[config.mk]
export PLATFORM = ihp-sg13g2
export DESIGN_NAME = endstop_homing_sequencer_flat
export DESIGN_NICKNAME = d
export VERILOG_FILES = /design/src/rtl/endstop_homing_sequencer_if.sv /design/src/rtl/endstop_homing_sequencer.sv /design/src/flat_wrapper.sv
export SDC_FILE = /design/constraint.sdc
export NUM_CORES = 1
export LEC_CHECK = 0
export BUFFER_PORTS_ARGS = -buffer_cell sg13g2_buf_2
export CAP_MARGIN = 20
export CORE_MARGIN = 20
export CORE_UTILIZATION = 23
export CTS_CLUSTER_DIAMETER = 40
export DETAILED_ROUTE_END_ITERATION = 10
export PLACE_DENSITY = 0.37
export SLEW_MARGIN = 25
export SYNTH_ARGS = -nofsm -noshare
export SYNTH_HDL_FRONTEND = slang
export SYNTH_SLANG_ARGS = --single-unit
[constraint.sdc]
create_clock -name clk -period 2.9 [get_ports clk]
set_clock_uncertainty 0.15 [all_clocks]
set_input_delay 0.145 -clock clk [delete_from_list [all_inputs] [get_ports clk]]
set_output_delay 0.145 -clock clk [all_outputs]
set_load 0.005 [all_outputs]
[src/rtl/endstop_homing_sequencer_if.sv]
`default_nettype none
// +----------------------------------------------------------------------+
// | endstop_homing_sequencer_if : host/channel signals of the homing seq |
// | Rev 1.0                                                              |
// +----------------------------------------------------------------------+
interface endstop_homing_sequencer_if #(
    parameter int WD_WIDTH = 32
);
    logic                start;
    logic                cancel;
    logic [1:0]          axis;
    logic                trig_polarity;
    logic [WD_WIDTH-1:0] seek_limit;
    logic [WD_WIDTH-1:0] release_limit;
    logic                ep_signal;
    logic                ep_changed;
    logic [31:0]         ep_pos;
    logic [31:0]         ep_bounce;
    logic [1:0]          mux_select;
    logic                abort_enabled;
    logic                abort_polarity;
    logic                unlock;
    logic                busy;
    logic                done;
    logic [2:0]          fault;
    logic [31:0]         home_pos;
    logic [31:0]         home_bounce;

    modport slave (
        input  start, cancel, axis, trig_polarity, seek_limit, release_limit,
               ep_signal, ep_changed, ep_pos, ep_bounce,
        output mux_select, abort_enabled, abort_polarity, unlock, busy, done,
               fault, home_pos, home_bounce
    );

    modport master (
        output start, cancel, axis, trig_polarity, seek_limit, release_limit,
               ep_signal, ep_changed, ep_pos, ep_bounce,
        input  mux_select, abort_enabled, abort_polarity, unlock, busy, done,
               fault, home_pos, home_bounce
    );
endinterface
`default_nettype wire

[src/rtl/endstop_homing_sequencer.sv]
`default_nettype none
// +----------------------------------------------------------------------+
// | endstop_homing_sequencer : drives one endstop channel through homing |
// | Rev 1.0                                                              |
// +----------------------------------------------------------------------+
module endstop_homing_sequencer #(
    parameter int WD_WIDTH = 32
) (
    input wire                         clk,
    input wire                         reset,
    endstop_homing_sequencer_if.slave  bus
);
    typedef enum logic [2:0] {
        S_IDLE    = 3'd0,
        S_ARM     = 3'd1,
        S_SETTLE  = 3'd2,
        S_SEEK    = 3'd3,
        S_CAPTURE = 3'd4,
        S_RELEASE = 3'd5,
        S_FINISH  = 3'd6
    } state_t;

    localparam logic [2:0] FLT_OK        = 3'd0;
    localparam logic [2:0] FLT_AXIS      = 3'd1;
    localparam logic [2:0] FLT_TRIGGERED = 3'd2;
    localparam logic [2:0] FLT_SEEK_TO   = 3'd3;
    localparam logic [2:0] FLT_REL_TO    = 3'd4;
    localparam logic [2:0] FLT_CANCEL    = 3'd5;
    localparam logic [WD_WIDTH-1:0] WD_ONE = {{(WD_WIDTH-1){1'b0}}, 1'b1};

    state_t              state_q;
    logic                pol_q;
    logic [WD_WIDTH-1:0] seek_lim_q;
    logic [WD_WIDTH-1:0] rel_lim_q;
    logic [WD_WIDTH-1:0] wd_q;
    logic [1:0]          mux_q;
    logic                abort_en_q;
    logic                unlock_q;
    logic                busy_q;
    logic                done_q;
    logic [2:0]          fault_q;
    logic [31:0]         home_pos_q;
    logic [31:0]         home_bounce_q;

    logic                at_trig;
    logic [WD_WIDTH-1:0] wd_d;
    logic                seek_timeout;
    logic                rel_timeout;
    logic                cancel_hit;
    logic                finish_d;
    logic [2:0]          fault_d;

    assign at_trig      = (bus.ep_signal == pol_q);
    assign wd_d         = (&wd_q) ? wd_q : wd_q + WD_ONE;
    assign seek_timeout = (seek_lim_q != '0) && (wd_q == seek_lim_q - WD_ONE);
    assign rel_timeout  = (rel_lim_q  != '0) && (wd_q == rel_lim_q  - WD_ONE);
    assign cancel_hit   = bus.cancel && (state_q != S_IDLE) && (state_q != S_FINISH);

    // Every route into FINISH is decided here so the register block applies it uniformly.
    always_comb begin
        finish_d = 1'b0;
        fault_d  = FLT_OK;
        if (cancel_hit) begin
            finish_d = 1'b1;
            fault_d  = FLT_CANCEL;
        end else begin
            case (state_q)
                S_IDLE: begin
                    if (bus.start && (bus.axis == 2'd0)) begin
                        finish_d = 1'b1;
                        fault_d  = FLT_AXIS;
                    end
                end
                S_SETTLE: begin
                    if (at_trig) begin
                        finish_d = 1'b1;
                        fault_d  = FLT_TRIGGERED;
                    end
                end
                S_SEEK: begin
                    if (!(bus.ep_changed && at_trig) && seek_timeout) begin
                        finish_d = 1'b1;
                        fault_d  = FLT_SEEK_TO;
                    end
                end
                S_RELEASE: begin
                    if (!at_trig) begin
                        finish_d = 1'b1;
                        fault_d  = FLT_OK;
                    end else if (rel_timeout) begin
                        finish_d = 1'b1;
                        fault_d  = FLT_REL_TO;
                    end
                end
                default: ;
            endcase
        end
    end

    always_ff @(posedge clk or negedge reset) begin
        if (!reset) begin
            state_q       <= S_IDLE;
            pol_q         <= 1'b0;
            seek_lim_q    <= '0;
            rel_lim_q     <= '0;
            wd_q          <= '0;
            mux_q         <= 2'd0;
            abort_en_q    <= 1'b0;
            unlock_q      <= 1'b0;
            busy_q        <= 1'b0;
            done_q        <= 1'b0;
            fault_q       <= FLT_OK;
            home_pos_q    <= '0;
            home_bounce_q <= '0;
        end else begin
            unlock_q <= 1'b0;
            done_q   <= 1'b0;
            if (!cancel_hit) begin
                case (state_q)
                    S_IDLE: begin
                        if (bus.start) begin
                            pol_q         <= bus.trig_polarity;
                            seek_lim_q    <= bus.seek_limit;
                            rel_lim_q     <= bus.release_limit;
                            fault_q       <= FLT_OK;
                            home_pos_q    <= '0;
                            home_bounce_q <= '0;
                            busy_q        <= 1'b1;
                            mux_q         <= bus.axis;
                            unlock_q      <= (bus.axis != 2'd0);
                            state_q       <= S_ARM;
                        end
                    end
                    S_ARM:    state_q <= S_SETTLE;
                    S_SETTLE: begin
                        abort_en_q <= 1'b1;
                        wd_q       <= '0;
                        state_q    <= S_SEEK;
                    end
                    S_SEEK: begin
                        if (bus.ep_changed && at_trig) state_q <= S_CAPTURE;
                        else                           wd_q    <= wd_d;
                    end
                    // Channel holds position/bounce stable one cycle after its strobe.
                    S_CAPTURE: begin
                        home_pos_q    <= bus.ep_pos;
                        home_bounce_q <= bus.ep_bounce;
                        abort_en_q    <= 1'b0;
                        wd_q          <= '0;
                        state_q       <= S_RELEASE;
                    end
                    S_RELEASE: wd_q <= wd_d;
                    S_FINISH: begin
                        busy_q     <= 1'b0;
                        abort_en_q <= 1'b0;
                        mux_q      <= 2'd0;
                        state_q    <= S_IDLE;
                    end
                    default: state_q <= S_IDLE;
                endcase
            end
            if (finish_d) begin
                state_q    <= S_FINISH;
                fault_q    <= fault_d;
                done_q     <= 1'b1;
                abort_en_q <= 1'b0;
                mux_q      <= 2'd0;
            end
        end
    end

    assign bus.mux_select     = mux_q;
    assign bus.abort_enabled  = abort_en_q;
    assign bus.abort_polarity = pol_q;
    assign bus.unlock         = unlock_q;
    assign bus.busy           = busy_q;
    assign bus.done           = done_q;
    assign bus.fault          = fault_q;
    assign bus.home_pos       = home_pos_q;
    assign bus.home_bounce    = home_bounce_q;
endmodule
`default_nettype wire

[src/flat_wrapper.sv]
// flat-port wrapper written by rule: the top's interface ports become plain ports
module endstop_homing_sequencer_flat 
#(
    parameter int WD_WIDTH = 32
)
  (clk, reset, bus_start, bus_cancel, bus_axis, bus_trig_polarity, bus_seek_limit, bus_release_limit, bus_ep_signal, bus_ep_changed, bus_ep_pos, bus_ep_bounce, bus_mux_select, bus_abort_enabled, bus_abort_polarity, bus_unlock, bus_busy, bus_done, bus_fault, bus_home_pos, bus_home_bounce);
  endstop_homing_sequencer_if #(.WD_WIDTH(WD_WIDTH)) bus_i ();
  input wire clk;
  input wire reset;
  input wire logic [$bits(bus_i.start)-1:0] bus_start;
  input wire logic [$bits(bus_i.cancel)-1:0] bus_cancel;
  input wire logic [$bits(bus_i.axis)-1:0] bus_axis;
  input wire logic [$bits(bus_i.trig_polarity)-1:0] bus_trig_polarity;
  input wire logic [$bits(bus_i.seek_limit)-1:0] bus_seek_limit;
  input wire logic [$bits(bus_i.release_limit)-1:0] bus_release_limit;
  input wire logic [$bits(bus_i.ep_signal)-1:0] bus_ep_signal;
  input wire logic [$bits(bus_i.ep_changed)-1:0] bus_ep_changed;
  input wire logic [$bits(bus_i.ep_pos)-1:0] bus_ep_pos;
  input wire logic [$bits(bus_i.ep_bounce)-1:0] bus_ep_bounce;
  output wire logic [$bits(bus_i.mux_select)-1:0] bus_mux_select;
  output wire logic [$bits(bus_i.abort_enabled)-1:0] bus_abort_enabled;
  output wire logic [$bits(bus_i.abort_polarity)-1:0] bus_abort_polarity;
  output wire logic [$bits(bus_i.unlock)-1:0] bus_unlock;
  output wire logic [$bits(bus_i.busy)-1:0] bus_busy;
  output wire logic [$bits(bus_i.done)-1:0] bus_done;
  output wire logic [$bits(bus_i.fault)-1:0] bus_fault;
  output wire logic [$bits(bus_i.home_pos)-1:0] bus_home_pos;
  output wire logic [$bits(bus_i.home_bounce)-1:0] bus_home_bounce;
  assign bus_i.start = bus_start;
  assign bus_i.cancel = bus_cancel;
  assign bus_i.axis = bus_axis;
  assign bus_i.trig_polarity = bus_trig_polarity;
  assign bus_i.seek_limit = bus_seek_limit;
  assign bus_i.release_limit = bus_release_limit;
  assign bus_i.ep_signal = bus_ep_signal;
  assign bus_i.ep_changed = bus_ep_changed;
  assign bus_i.ep_pos = bus_ep_pos;
  assign bus_i.ep_bounce = bus_ep_bounce;
  assign bus_mux_select = bus_i.mux_select;
  assign bus_abort_enabled = bus_i.abort_enabled;
  assign bus_abort_polarity = bus_i.abort_polarity;
  assign bus_unlock = bus_i.unlock;
  assign bus_busy = bus_i.busy;
  assign bus_done = bus_i.done;
  assign bus_fault = bus_i.fault;
  assign bus_home_pos = bus_i.home_pos;
  assign bus_home_bounce = bus_i.home_bounce;
  endstop_homing_sequencer #(.WD_WIDTH(WD_WIDTH)) u_core (.clk(clk), .reset(reset), .bus(bus_i));
endmodule
Word level (Yosys, flattened, before mapping)
Index checks and enable logic that the tools add are counted.
{ "totals": {"word_cells": 107, "out_inout_bits": 74, "reg_bits": 173} }
{ "classes": {"bitwise_logic": 1, "n_eq_ne": 16, "muxes": 42, "n_addsub": 3, "reduce_logical": 32} }
{ "ops": {"columns": ["cell", "n"], "rows": [
  ["32-bit case mux with 2 select lines", 2],
  ["32-bit 2-to-1 mux", 3],
  ["32-bit case mux with 3 select lines", 1],
  ["32-bit equality test", 2],
  ["32-bit nonzero test", 2],
  ["32-bit by 1-bit subtractor with 32-bit output, second input constant", 2],
  ["3-bit 2-to-1 mux", 11],
  ["32-bit by 1-bit adder with 32-bit output, second input constant", 1],
  ["32-bit AND reduction", 1],
  ["3-bit case mux with 6 select lines", 1],
  ["3-bit AND reduction", 6],
  ["1-bit 2-to-1 mux", 14],
  ["3-bit case mux with 4 select lines", 1],
  ["3-bit nonzero test", 4],
  ["2-bit 2-to-1 mux", 5],
  ["2-bit nonzero test", 5],
  ["3-bit equality test, second input constant", 3],
  ["1-bit logical AND", 7],
  ["3-bit by 2-bit equality test with 1-bit output, second input constant", 2],
  ["2-bit inequality test, second input constant", 3],
  ["1-bit case mux with 2 select lines", 2],
  ["1-bit case mux with 4 select lines", 1],
  ["2-bit case mux with 2 select lines", 1],
  ["4-bit AND reduction", 1],
  ["12 further kinds", 13]
]} }

Depth between registers and ports, before layout
Gate-level depths: netlist of run 1.
{ "depth": {"ltp_word": 9, "ltp_mapped": 16} }

Least setup slack after synthesis of run 1
Ideal clock, no wire load.
{ "synth_timing": {"path_type": "flip-flop to flip-flop", "startpoint": "register u_core.wd_q[0]", "endpoint": "register u_core.wd_q[27]", "setup_slack_ns": 0.775, "setup_time_ns": 0.129, "synth_period_minus_slack_ns": 2.125, "t_arrival_ns": 1.846, "path_stages_with_launch": 17, "cell_sequence": "dfrbpq_1 > buf_16 > and2_2 > buf_8 > and4_1 > buf_8 > nand4_1 > buf_4 > nor4_2 > and3_1 > buf_8 > nand4_1 > o21ai_1 > buf_8 > buf_16 > o21ai_1 > o21ai_1"} }
{ "synth_via": {"elab_chain_len": 4, "elab_cells_between_ends": 5, "cone_classes": "add/sub: 1; mux: 3; reduce/logical: 1"} }
{ "synth_rtl": {"columns": ["item", "line", "rtl"], "rows": [
  ["from (decl)", "endstop_homing_sequencer.sv:35", "logic [WD_WIDTH-1:0] wd_q;"],
  ["from (signal assigned)", "endstop_homing_sequencer.sv:142", "else wd_q <= wd_d;"],
  ["from (signal assigned)", "endstop_homing_sequencer.sv:152", "S_RELEASE: wd_q <= wd_d;"],
  ["32-bit by 1-bit adder with 32-bit output / 32-bit AND reduction (equally long branches)", "endstop_homing_sequencer.sv:54", "assign wd_d = (&wd_q) ? wd_q : wd_q + WD_ONE;"],
  ["32-bit 2-to-1 mux (*)", "endstop_homing_sequencer.sv:54", null],
  ["32-bit 2-to-1 mux", "endstop_homing_sequencer.sv:141", "if (bus.ep_changed && at_trig) state_q <= S_CAPTURE;"],
  ["32-bit case mux with 3 select lines (*)", "endstop_homing_sequencer.sv:119", "case (state_q)"]
]} }
Mark *: on every way between the ends. The rest lies on a longest branch, timed or not. The select of a mux whose other input is x is not followed.
A chain may end at the register's enable or synchronous reset.

Final worst setup path of run 1
{ "layout_timing": {"startpoint": "register u_core.rel_lim_q[0]", "endpoint": "register u_core.mux_q[1], in the netlist u_core.bus.mux_select[1]"} }
{ "layout_via": {"elab_chain_len": 9, "elab_cells_between_ends": 13, "cone_classes": "add/sub: 1; eq/ne: 3; mux: 5; reduce/logical: 4"} }
{ "layout_rtl": {"columns": ["item", "line", "rtl"], "rows": [
  ["from (decl)", "endstop_homing_sequencer.sv:34", "logic [WD_WIDTH-1:0] rel_lim_q;"],
  ["from (signal assigned)", "endstop_homing_sequencer.sv:124", "rel_lim_q <= bus.release_limit;"],
  ["32-bit by 1-bit subtractor with 32-bit output", "endstop_homing_sequencer.sv:56", "assign rel_timeout = (rel_lim_q != '0) && (wd_q == rel_lim_q - WD_ONE);"],
  ["32-bit equality test", "endstop_homing_sequencer.sv:56", null],
  ["1-bit logical AND (*)", "endstop_homing_sequencer.sv:56", null],
  ["1-bit 2-to-1 mux (*)", "endstop_homing_sequencer.sv:90", "end else if (rel_timeout) begin"],
  ["1-bit 2-to-1 mux (*)", "endstop_homing_sequencer.sv:87", "if (!at_trig) begin"],
  ["1-bit case mux with 4 select lines (*)", "endstop_homing_sequencer.sv:67", "case (state_q)"],
  ["1-bit 2-to-1 mux (*)", "endstop_homing_sequencer.sv:63", "if (cancel_hit) begin"],
  ["3-bit by 2-bit inequality test with 1-bit output (no line) (tied with other cells)", null, null],
  ["3-bit AND reduction (no line)", null, null],
  ["to (signal assigned)", "endstop_homing_sequencer.sv:129", "mux_q <= bus.axis;"],
  ["to (decl)", "endstop_homing_sequencer.sv:36", "logic [1:0] mux_q;"]
]} }
Mark *: on every way between the ends. The rest lies on a longest branch, timed or not.

==> results of run 1 <==
-- cell families (layout without fill, tap and decap cells) --
logic type	after synthesis	after routing	share of synthesized area, %
compound gates	212	212	10.9
xor+xnor	60	60	4.74
buf+inv	135	549	8.43
flops	173	173	46.1
mux	66	66	6.53
simple gates	471	471	23.3
-- sequential cells by signal (all words and copies together) (netlist names) --
signal / cells
u_core.bus.home_bounce: 32
u_core.wd_q: 32
u_core.bus.done: 1
u_core.bus.busy: 1
u_core.bus.fault: 3
u_core.bus.mux_select: 2
u_core.bus.home_pos: 32
u_core.rel_lim_q: 32
u_core.bus.unlock: 1
u_core.bus.abort_polarity: 1
u_core.bus.abort_enabled: 1
u_core.state_q: 3
u_core.seek_lim_q: 32
-- worst min path at each step --
stage	startpoint	to	slack (ns)	cells past startpoint
6_report	bus_ep_changed	u_core.state_q[2]	0.04	4
5_1_grt	bus_ep_changed	u_core.state_q[2]	0.03	4
4_1_cts	bus_ep_changed	u_core.state_q[2]	0.003	4
3_5_place_dp	u_core.bus.home_pos[4]	u_core.bus.home_pos[4]	0.13	2
3_3_place_gp	u_core.bus.home_bounce[5]	u_core.bus.home_bounce[5]	0.12	2
2_1_floorplan	reset	u_core.bus.abort_enabled	0.09	0
-- per-stage QoR --
stage | area, um^2 | hold WS (ns) | instances | setup WS (ns)
3_5_place_dp | 19700 | 0.125 | 1337 | 0.443
6_report | 24200 | 0.0448 | 1531 | 0.435
2_1_floorplan | 18400 | 0.0906 | 1117 | 0.775
3_3_place_gp | 19700 | 0.121 | 1337 | 0.451
4_1_cts | 24200 | 0.00286 | 1531 | 0.409
5_1_grt | 24200 | 0.0313 | 1531 | 0.236
-- critical path: stages, from the launching register on --
cell	delay, ns
dfrbpq_1	0.23
nor4_2	0.32
nand3_1	0.26
buf_1	0.21
nor4_2	0.20
xor2_1	0.15
a221oi_1	0.10
or4_1	0.23
nor3_2	0.26
nor4_2	0.11
a21o_1	0.13
-- power groups by stage --
| stage | sequential [W] | combinational [W] | clock, W |
|---|---|---|---|
| global placement | 0.00513 | 0.00279 | 0 |
| floorplan | 0.00484 | 0.00203 | 0 |
| finish | 0.00509 | 0.00284 | 0.00343 |
| global route | 0.00522 | 0.00318 | 0.00360 |
| CTS | 0.00512 | 0.00287 | 0.00349 |
| detailed placement | 0.00514 | 0.00275 | 0 |
-- area by class of cell --
class	count	share of cell area (%)
Clock buffer	49	9.19
Clock inverter	13	0.293
Inverter	29	0.653
Multi-Input combinational cell	809	34.5
Sequential cell	173	35.0
Timing Repair Buffer	458	20.3
-- cell usage in the layout (no fill, tap or decap), types with 9 or more instances in the layout --
master / n
a21oi_1: 36
a221oi_1: 9
and2_1: 20
and3_1: 14
buf_1: 113
buf_16: 49
buf_2: 213
dfrbpq_1: 173
dlygate4sd3_1: 132
inv_1: 42
mux2_1: 65
nand2_1: 178
nand2b_1: 21
nand3_1: 32
nand3b_1: 13
nand4_1: 19
nor2_1: 50
nor2b_1: 16
nor3_1: 37
nor4_1: 26
o21ai_1: 153
xnor2_1: 37
xor2_1: 23
-- metal layers --
layer   vias to the layer above  track usage, %
Metal1                     4799               -
Metal2                     4124            13.2
Metal3                       67            10.7
Metal4                        3          0.0616
Metal5                        -               0
==> results_dict.tcl, run 1 <==
set metrics [dict create \
    status "finished with violations" \
    violations "max-fanout violations" \
    drv_fanout 1 \
    period_minus_slack_ns 2.47 \
    antenna_cells 0 \
    wirelength_um 47800 \
    antenna_found_initial 0 \
    finalPower_w 0.0114 \
    finalCritPeriodShare_pct 85.0 \
    vias 8993 \
    ctsHoldBuffers 132 \
    cts.repair.resized 0 \
    power_density_nw_per_um2 470 \
    worstPathRequired_ns 2.92 \
    leakage_nw 3580 \
    drv_slew 0 \
    htreeDepth 5 \
    yosysWarnings 1 \
    critPathLaunch "u_core.rel_lim_q[0]" \
    row_count 74 \
    endpoint_kind "flip-flop" \
    multi_input_area_um2 8350 \
    setup.worst_path.end "u_core.bus.mux_select[1]" \
    power_frac_clock_pct 30.2 \
    startpoint_type "flip-flop" \
    ys_top_cells_by_area "dfrbpq_1, o21ai_1, nand2_1, mux2_1, xnor2_1" \
    yosys.cell_count.top_type "nand2_1" \
    seqPwrFrac_pct 44.8 \
    p_sw_w 0.00304 \
    drive_above_1_share_pct 18.5 \
    cts_sinks 173 \
    p_sw_share_pct 26.7 \
    area_growth_pct 31.6 \
    metal2_length_um 23200 \
    p_int_w 0.00832 \
    clkTransAtPathRegs_ns 0.02 \
    start_util_pct 23.3 \
    synthDistinctLibCells 37 \
    fillers 5242 \
    synth_commonest_cells "nand2_1, dfrbpq_1, o21ai_1" \
    fin_nets 1657 \
    route.detailed.drc 0 \
    dr.pass1.iters 4 \
    synth_ff_type "dfrbpq_1" \
    cts_buffer_depth 3 \
    slew_headroom_pct 80.8 \
    dr_wl_metal4_um 512 \
    setup_viol_count_final 0 \
    die_x_um 323 \
    hp-class "primary input to flip-flop" \
    ios 211 \
    cts_root_buf "buf_16" \
    dieArea_um2 104000 \
    die_height_um 323 \
    regToRegSetupSlack_ns 0.43 \
    grtUsageTotal_pct 5.92 \
    cp.arrival_ns 2.49 \
    timing.fmax_mhz 406 \
    yosysSeqAreaShare_pct 46.1 \
    worst-setup-path-type "flip-flop to flip-flop" \
    synth_top_area_share_pct 46.1 \
    fin_tns_setup_ns 0 \
    drt-initial-drc-count 290 \
    syn_area_um2 18400 \
    syn_inst 1117 \
    regToRegStartpoint "u_core.rel_lim_q[0]" \
    gr-total-overflow 0 \
    cts_buffers 49 \
    regArea_um2 8480 \
    grt_max_degree 17 \
    place_congestion 0.484 \
    core_um2 78900 \
    grt_first_pass_wirelength_um 69900 \
    wl_metal3_um 24000 \
    tightest_slew_ns 0.482 \
    clk_latency_ns 0.29 \
    peakVddDrop_uv 7760 \
    cts_tree "built" \
    rsz0062_at_grt "false" \
    synth_top_cell_by_area "dfrbpq_1" \
    postCtsSetupBuffers 0 \
    highest_layer "Metal5" \
    syn_nets 1254 \
    hold_viol 0 \
    synth.avg_cell_area_um2 16.5 \
    nWellTaps 0 \
    p_comb_share_pct 25.0 \
    reg2reg_depth 10 \
    reg2reg_to "u_core.bus.mux_select[1]" \
    ys_ff_latch 173 \
    port_buffers 210 \
    drv_cap 0 \
    path_max_fanout 7 \
    dpl.hpwl_um 38000 \
    drtAntennaViolNets 0 \
    grt_pass1_vias 9480 \
    avgRoutedWirePerCell_um 31.2 \
    fin_util_pct 30.6 \
    vias_per_cell 5.87 \
]
(Power assumes the default switching activity.)
==> inputs of run 2 (changes only) <==
--- a/config.mk
+++ b/config.mk
@@ -5,13 +5,14 @@
 export SDC_FILE = /design/constraint.sdc
 export NUM_CORES = 1
 export LEC_CHECK = 0
+export ABC_AREA = 1
 export BUFFER_PORTS_ARGS = -buffer_cell sg13g2_buf_2
 export CAP_MARGIN = 20
 export CORE_MARGIN = 20
 export CORE_UTILIZATION = 23
 export CTS_CLUSTER_DIAMETER = 40
 export DETAILED_ROUTE_END_ITERATION = 10
-export PLACE_DENSITY = 0.37
+export PLACE_DENSITY = 0.38
 export SLEW_MARGIN = 25
 export SYNTH_ARGS = -nofsm -noshare
 export SYNTH_HDL_FRONTEND = slang
==> results_dict.tcl, run 2 <==
set metrics [dict create \
    endpoint_kind "flip-flop" \
    cpMostUsedCell "nor2_2" \
    use_metal3_pct 10.4 \
    peakVddDrop_uv 8280 \
    avgRoutedWirePerCell_um 27.2 \
    cp.arrival_ns 2.82 \
    timing.fmax_mhz 369 \
    clk_latency_ns 0.38 \
    finalPower_w 0.0102 \
    mostFrequentLayoutCells "buf_2, dfrbpq_1, inv_1" \
    drv_fanout 1 \
    die_x_um 314 \
    cts_tree "built" \
    hold_viol 0 \
    drtAntennaViolNets 0 \
    syn_area_um2 17300 \
    dpl.hpwl_um 35100 \
    area_growth_pct 38.0 \
    core_um2 73600 \
    route.detailed.drc 0 \
    synth_top_cell_by_area "dfrbpq_1" \
    port_buffers 210 \
    drt-initial-drc-count 266 \
    slew_headroom_pct 86.6 \
    drv_slew 0 \
    status "finished with violations" \
    startpoint_type "flip-flop" \
    dr.pass1.iters 4 \
    setup_viol_count_final 0 \
    synth.avg_cell_area_um2 15.6 \
    period_minus_slack_ns 2.71 \
    ios 211 \
    cts_buffers 49 \
    synth_commonest_cells "dfrbpq_1, inv_1, nand3_1" \
    holdCritStartpoint "u_core.bus.mux_select[1]" \
    grt.metal4_usage_pct 0 \
    yosysWarnings 1 \
    syn_inst 1109 \
    leakage_nw 3250 \
    start_util_pct 23.5 \
    dieArea_um2 98800 \
    cts_sinks 173 \
    wirelength_um 44100 \
    drv_cap 0 \
    grtUsageTotal_pct 5.77 \
    layoutNonFillerInstCount 1619 \
    grt_pass1_vias 9530 \
    path_max_fanout 4 \
    die_height_um 314 \
    worstPathRequired_ns 3.01 \
    fillers 4874 \
    regToRegStartpoint "u_core.rel_lim_q[2]" \
    vias 8678 \
    synth_ff_type "dfrbpq_1" \
    place_congestion 0.515 \
    grt_max_degree 17 \
    worst-setup-path-type "flip-flop to flip-flop" \
    cts_buffer_depth 3 \
    antenna_found_initial 0 \
    row_count 71 \
    nWellTaps 0 \
    gr-total-overflow 0 \
    grtUsagemetal2_pct 12.9 \
    grt_first_pass_wirelength_um 65500 \
    fin_nets 1745 \
    fin_tns_setup_ns 0 \
    ys_top_cells_by_area "dfrbpq_1, xnor2_1, nand3_1, o21ai_1, mux2_1" \
    tightest_slew_ns 0.336 \
    critPathLaunch "u_core.rel_lim_q[2]" \
    yosys.cell_count.top_type "dfrbpq_1" \
    worst-path-buf-inv 3 \
    power_density_nw_per_um2 428 \
    ys_ff_latch 173 \
    dp_cells 1411 \
    synthDistinctLibCells 28 \
    rsz0062_at_grt "true" \
    clkTransAtPathRegs_ns 0.03 \
    layout_commonest_cell "buf_2" \
    slowest_stage "dfrbpq_1" \
    hp-class "flip-flop to flip-flop" \
    syn_nets 1246 \
    yosysSeqAreaShare_pct 48.9 \
    cts_root_buf "buf_8" \
    violations "max-fanout violations" \
    crit_family "simple AND/OR/NAND/NOR gates" \
    finalCritPeriodShare_pct 93.3 \
    top_usage_layer "Metal2" \
    drive_above_1_share_pct 23.9 \
    vias_per_cell 5.36 \
    slowest_delay_ns 0.18 \
    design_area_um2 23900 \
    htreeDepth 5 \
    synth_top_area_share_pct 48.9 \
    antenna_cells 0 \
    placed_cell_area_um2 19900 \
]
run 2: cell types whose count changed in the layout (fill, tap and decap cells not counted), moves of 51 or more:
cell / before / now
inv_1: 42 / 152
nand3_1: 32 / 129
nand2_1: 178 / 100
nand2_2: 0 / 70
o21ai_1: 153 / 98
xnor2_1: 37 / 88
run 2: timing repair:
item | CTS | global route
hold endpoints to repair | 137 | 0
pin swaps | 2 | 17
resized for setup | 1 | 32
setup buffers | 6 | 4
hold buffers | 136 | 0
endpoints found under the setup margin | 9 | 42
run 2: final timing paths:
check	endpoint	slack [ns]	cells past startpoint
min in group asynchronous	u_core.rel_lim_q[4]	0.24	2
setup / recovery	u_core.state_q[0]	0.19	27
hold reg to reg	u_core.bus.mux_select[1]	0.14	2
max in group asynchronous	u_core.bus.home_pos[26]	1.55	5
hold / removal	u_core.bus.mux_select[1]	0.14	2
setup reg to reg	u_core.state_q[0]	0.19	27
run 2: routing by layer:
layer | vias to the layer above | part of all wire [%] | routed length, um
Metal5 | - | 0 | 0
Metal4 | 0 | 0.71 | 315
Metal3 | 50 | 50 | 22000
Metal2 | 3896 | 49 | 21800
Metal1 | 4732 | - | -
run 2: cells by family (layout without fill, tap and decap cells):
family / Yosys count / count (layout) / share of synthesized area, %
flops: 173 / 173 / 48.9
simple gates: 483 / 483 / 24.9
compound gates: 111 / 111 / 5.88
mux: 44 / 44 / 4.61
buf+inv: 205 / 715 / 7.84
xor+xnor: 93 / 93 / 7.80
run 2: power breakdown:
part | internal, W | switching, W
logic | 0.00143 | 0.00157
registers | 0.00438 | 0.000377
clock network | 0.00165 | 0.000824
run 2: final cells by class:
| cell class | instances | area, um^2 | share of cell area (%) |
|---|---|---|---|
| Sequential cell | 173 | 8480 | 35.5 |
| Multi-Input combinational cell | 731 | 7570 | 31.7 |
| Timing Repair Buffer | 512 | 5500 | 23.0 |
| Clock buffer | 49 | 1500 | 6.29 |
| Inverter | 141 | 771 | 3.23 |
| Clock inverter | 13 | 70.8 | 0.296 |
run 2: metrics by stage:
step	worst slack, ns	hold WS, ns	util [%]
after detailed placement	-0.0708	0.133	27.0
after floorplan	0.0339	0.0920	-
after global placement	-0.0264	0.133	27.0
after CTS	0.00132	0.112	32.3
final	0.193	0.140	32.5
after global routing	-0.119	0.116	32.5
run 2: worst register-to-register path: cells and delay by family, from the launching register on:
| family | cells | stage delay, ns |
|---|---|---|
| AO/OA/AOI/OAI | 1 | 0.05 |
| AND/OR/NAND/NOR | 21 | 1.68 |
| XOR/XNOR | 2 | 0.19 |
| flip-flops | 1 | 0.18 |
| buffers and inverters | 3 | 0.34 |
==> inputs of run 3 (changes only) <==
--- a/config.mk
+++ b/config.mk
@@ -9,10 +9,11 @@
 export BUFFER_PORTS_ARGS = -buffer_cell sg13g2_buf_2
 export CAP_MARGIN = 20
 export CORE_MARGIN = 20
-export CORE_UTILIZATION = 23
+export CORE_UTILIZATION = 50
 export CTS_CLUSTER_DIAMETER = 40
 export DETAILED_ROUTE_END_ITERATION = 10
-export PLACE_DENSITY = 0.38
+export HOLD_SLACK_MARGIN = 0.1
+export PLACE_DENSITY = 0.73
 export SLEW_MARGIN = 25
 export SYNTH_ARGS = -nofsm -noshare
 export SYNTH_HDL_FRONTEND = slang
==> results_dict.tcl, run 3 (synthesized netlist as in run 2, its figures left out) <==
set metrics [dict create \
    timing.fmax_mhz 344 \
    drv_fanout 1 \
    drt-initial-drc-count 563 \
    status "finished with violations" \
    drv_slew 0 \
    grt_pass1_vias 9340 \
    slew_headroom_pct 74.8 \
    port_buffers 210 \
    hold-worst-slack_ns 0.140 \
    rsz0062_at_grt "true" \
    wirelength_um 44000 \
    row_count 48 \
    finalCritPeriodShare_pct 100 \
    die_x_um 226 \
    cp.arrival_ns 3.01 \
    antenna_cells 0 \
    slowest_stage "dfrbpq_2" \
    slowest_delay_ns 0.19 \
    seqPwrFrac_pct 45.8 \
    start_util_pct 51.4 \
    worst-path-buf-inv 4 \
    fin_nets 1748 \
    worst-setup-path-type "flip-flop to flip-flop" \
    worstPathRequired_ns 3.00 \
    layout_commonest_cell "buf_2" \
    hp-class "flip-flop to flip-flop" \
    dr_wl_metal4_um 2490 \
    endpoint_kind "flip-flop" \
    p_sw_w 0.00287 \
    path_max_fanout 6 \
    dr.pass1.iters 5 \
    vias 9454 \
    clkTransAtPathRegs_ns 0.03 \
    leakage_nw 836 \
    die_height_um 226 \
    setup_ws_ns -0.00732 \
    clk_latency_ns 0.37 \
    route.detailed.drc 0 \
    gr-total-overflow 0 \
    hold_viol 0 \
    drv_cap 0 \
    crit_family "simple AND/OR/NAND/NOR gates" \
    vias_per_cell 5.83 \
    cts_sinks 173 \
    power_frac_clock_pct 23.7 \
    placed_cell_area_um2 19600 \
    ios 211 \
    setup_viol_count_final 7 \
    layoutNonFillerInstCount 1622 \
    metal2_length_um 22500 \
    cts_buffer_depth 3 \
    mostFrequentLayoutCells "buf_2, dfrbpq_1, inv_1" \
    avgRoutedWirePerCell_um 27.1 \
    p_comb_share_pct 30.5 \
    dp_cells 1391 \
    crit_chain "nand2_2, nor3_2, nand4_1, buf_2, nor3_2, nand4_1, nor3_2, nand4_1, nor3_2, nand4_1, buf_1, nor3_2, nand4_1, nor3_2, nand4_1, nand2_1, nand2_2, nand2_2, buf_2, buf_8, nand2_2, nand2_2" \
    power_density_nw_per_um2 434 \
    cts_root_buf "buf_8" \
    dpl.hpwl_um 29600 \
    violations "max-fanout violations, negative setup slack" \
    wl_metal3_um 18900 \
    fin_tns_setup_ns -0.0227 \
    startpoint_type "flip-flop" \
    p_int_w 0.00754 \
    grtUsageTotal_pct 11.1 \
    drive_above_1_share_pct 23.9 \
    cts_tree "built" \
    cts_buffers 49 \
    antenna_found_initial 0 \
    area_growth_pct 38.5 \
    htreeDepth 5 \
    grt_max_degree 17 \
    core_um2 33700 \
    period_minus_slack_ns 2.91 \
    dieArea_um2 51100 \
    peakVddDrop_uv 11800 \
    drtAntennaViolNets 0 \
    tightest_slew_ns 0.631 \
    nWellTaps 0 \
    grt_first_pass_wirelength_um 65900 \
    design_area_um2 24000 \
    place_congestion 0.604 \
    p_sw_share_pct 27.6 \
]
==> run 3: changes by cell type in the layout (fill, tap and decap cells not counted), sizes merged <==
cell and change:
dlygate4sd3 +1, buf +2
==> run 3: what timing repair did <==
item,CTS,global route
setup buffers,16,17
hold buffers,137,0
endpoints found under the setup margin,35,42
pin swaps,2,20
gates cloned,0,0
resized for setup,8,48
hold endpoints to repair,156,0
==> run 3: per-layer routing <==
| metal | global-route usage [%] | share of wire [%] | up-vias |
|---|---|---|---|
| Metal5 | 0 | 0.050 | - |
| Metal4 | 0.541 | 5.7 | 4 |
| Metal3 | 16.9 | 43 | 361 |
| Metal2 | 28.2 | 51 | 4343 |
| Metal1 | - | - | 4746 |
==> run 3: power groups by stage <==
stage / clock [W] / combinational [W] / sequential, W
after floorplan: 0 / 0.00185 / 0.00468
after global placement: 0 / 0.00264 / 0.00474
after detailed placement: 0 / 0.00266 / 0.00476
after CTS: 0.00245 / 0.00284 / 0.00474
after global routing: 0.00257 / 0.00346 / 0.00485
final: 0.00246 / 0.00318 / 0.00477
==> run 3: final timing paths <==
path                       slack (ns)           startpoint  cells after the start                       to
max                            -0.007       u_core.wd_q[0]                     22          u_core.wd_q[19]
min                              0.14  u_core.bus.fault[1]                      2      u_core.bus.fault[1]
max reg2reg                    -0.007       u_core.wd_q[0]                     22          u_core.wd_q[19]
min reg2reg                      0.14  u_core.bus.fault[1]                      2      u_core.bus.fault[1]
max in group asynchronous        1.47                reset                      6  u_core.bus.home_pos[23]
min in group asynchronous        0.22                reset                      2      u_core.rel_lim_q[0]
==> run 3: tightest hold or removal path, delay by kind of cell (launching register included) <==
| kind | cells | cell delay, ns |
|---|---|---|
| and+or+nand+nor | 2 | 0.08 |
| DFF | 1 | 0.18 |
==> run 3: stage by stage <==
step	utilization (%)	setup slack [ns]	power, W
final	71.1	-0.00732	0.0104
after global routing	71.1	-0.226	0.0109
after CTS	70.0	0.0194	0.0100
after detailed placement	58.3	-0.130	0.00742
after floorplan	-	0.0339	0.00653
after global placement	58.3	-0.116	0.00738
==> run 3: final cells by class <==
type | instances | area, um^2
multi-input cells | 731 | 7570
inverters | 141 | 773
clock buffers | 49 | 1500
fillers | 1392 | 9730
clock inverters | 13 | 70.8
repair buffers | 515 | 5570
flip-flops and latches | 173 | 8490
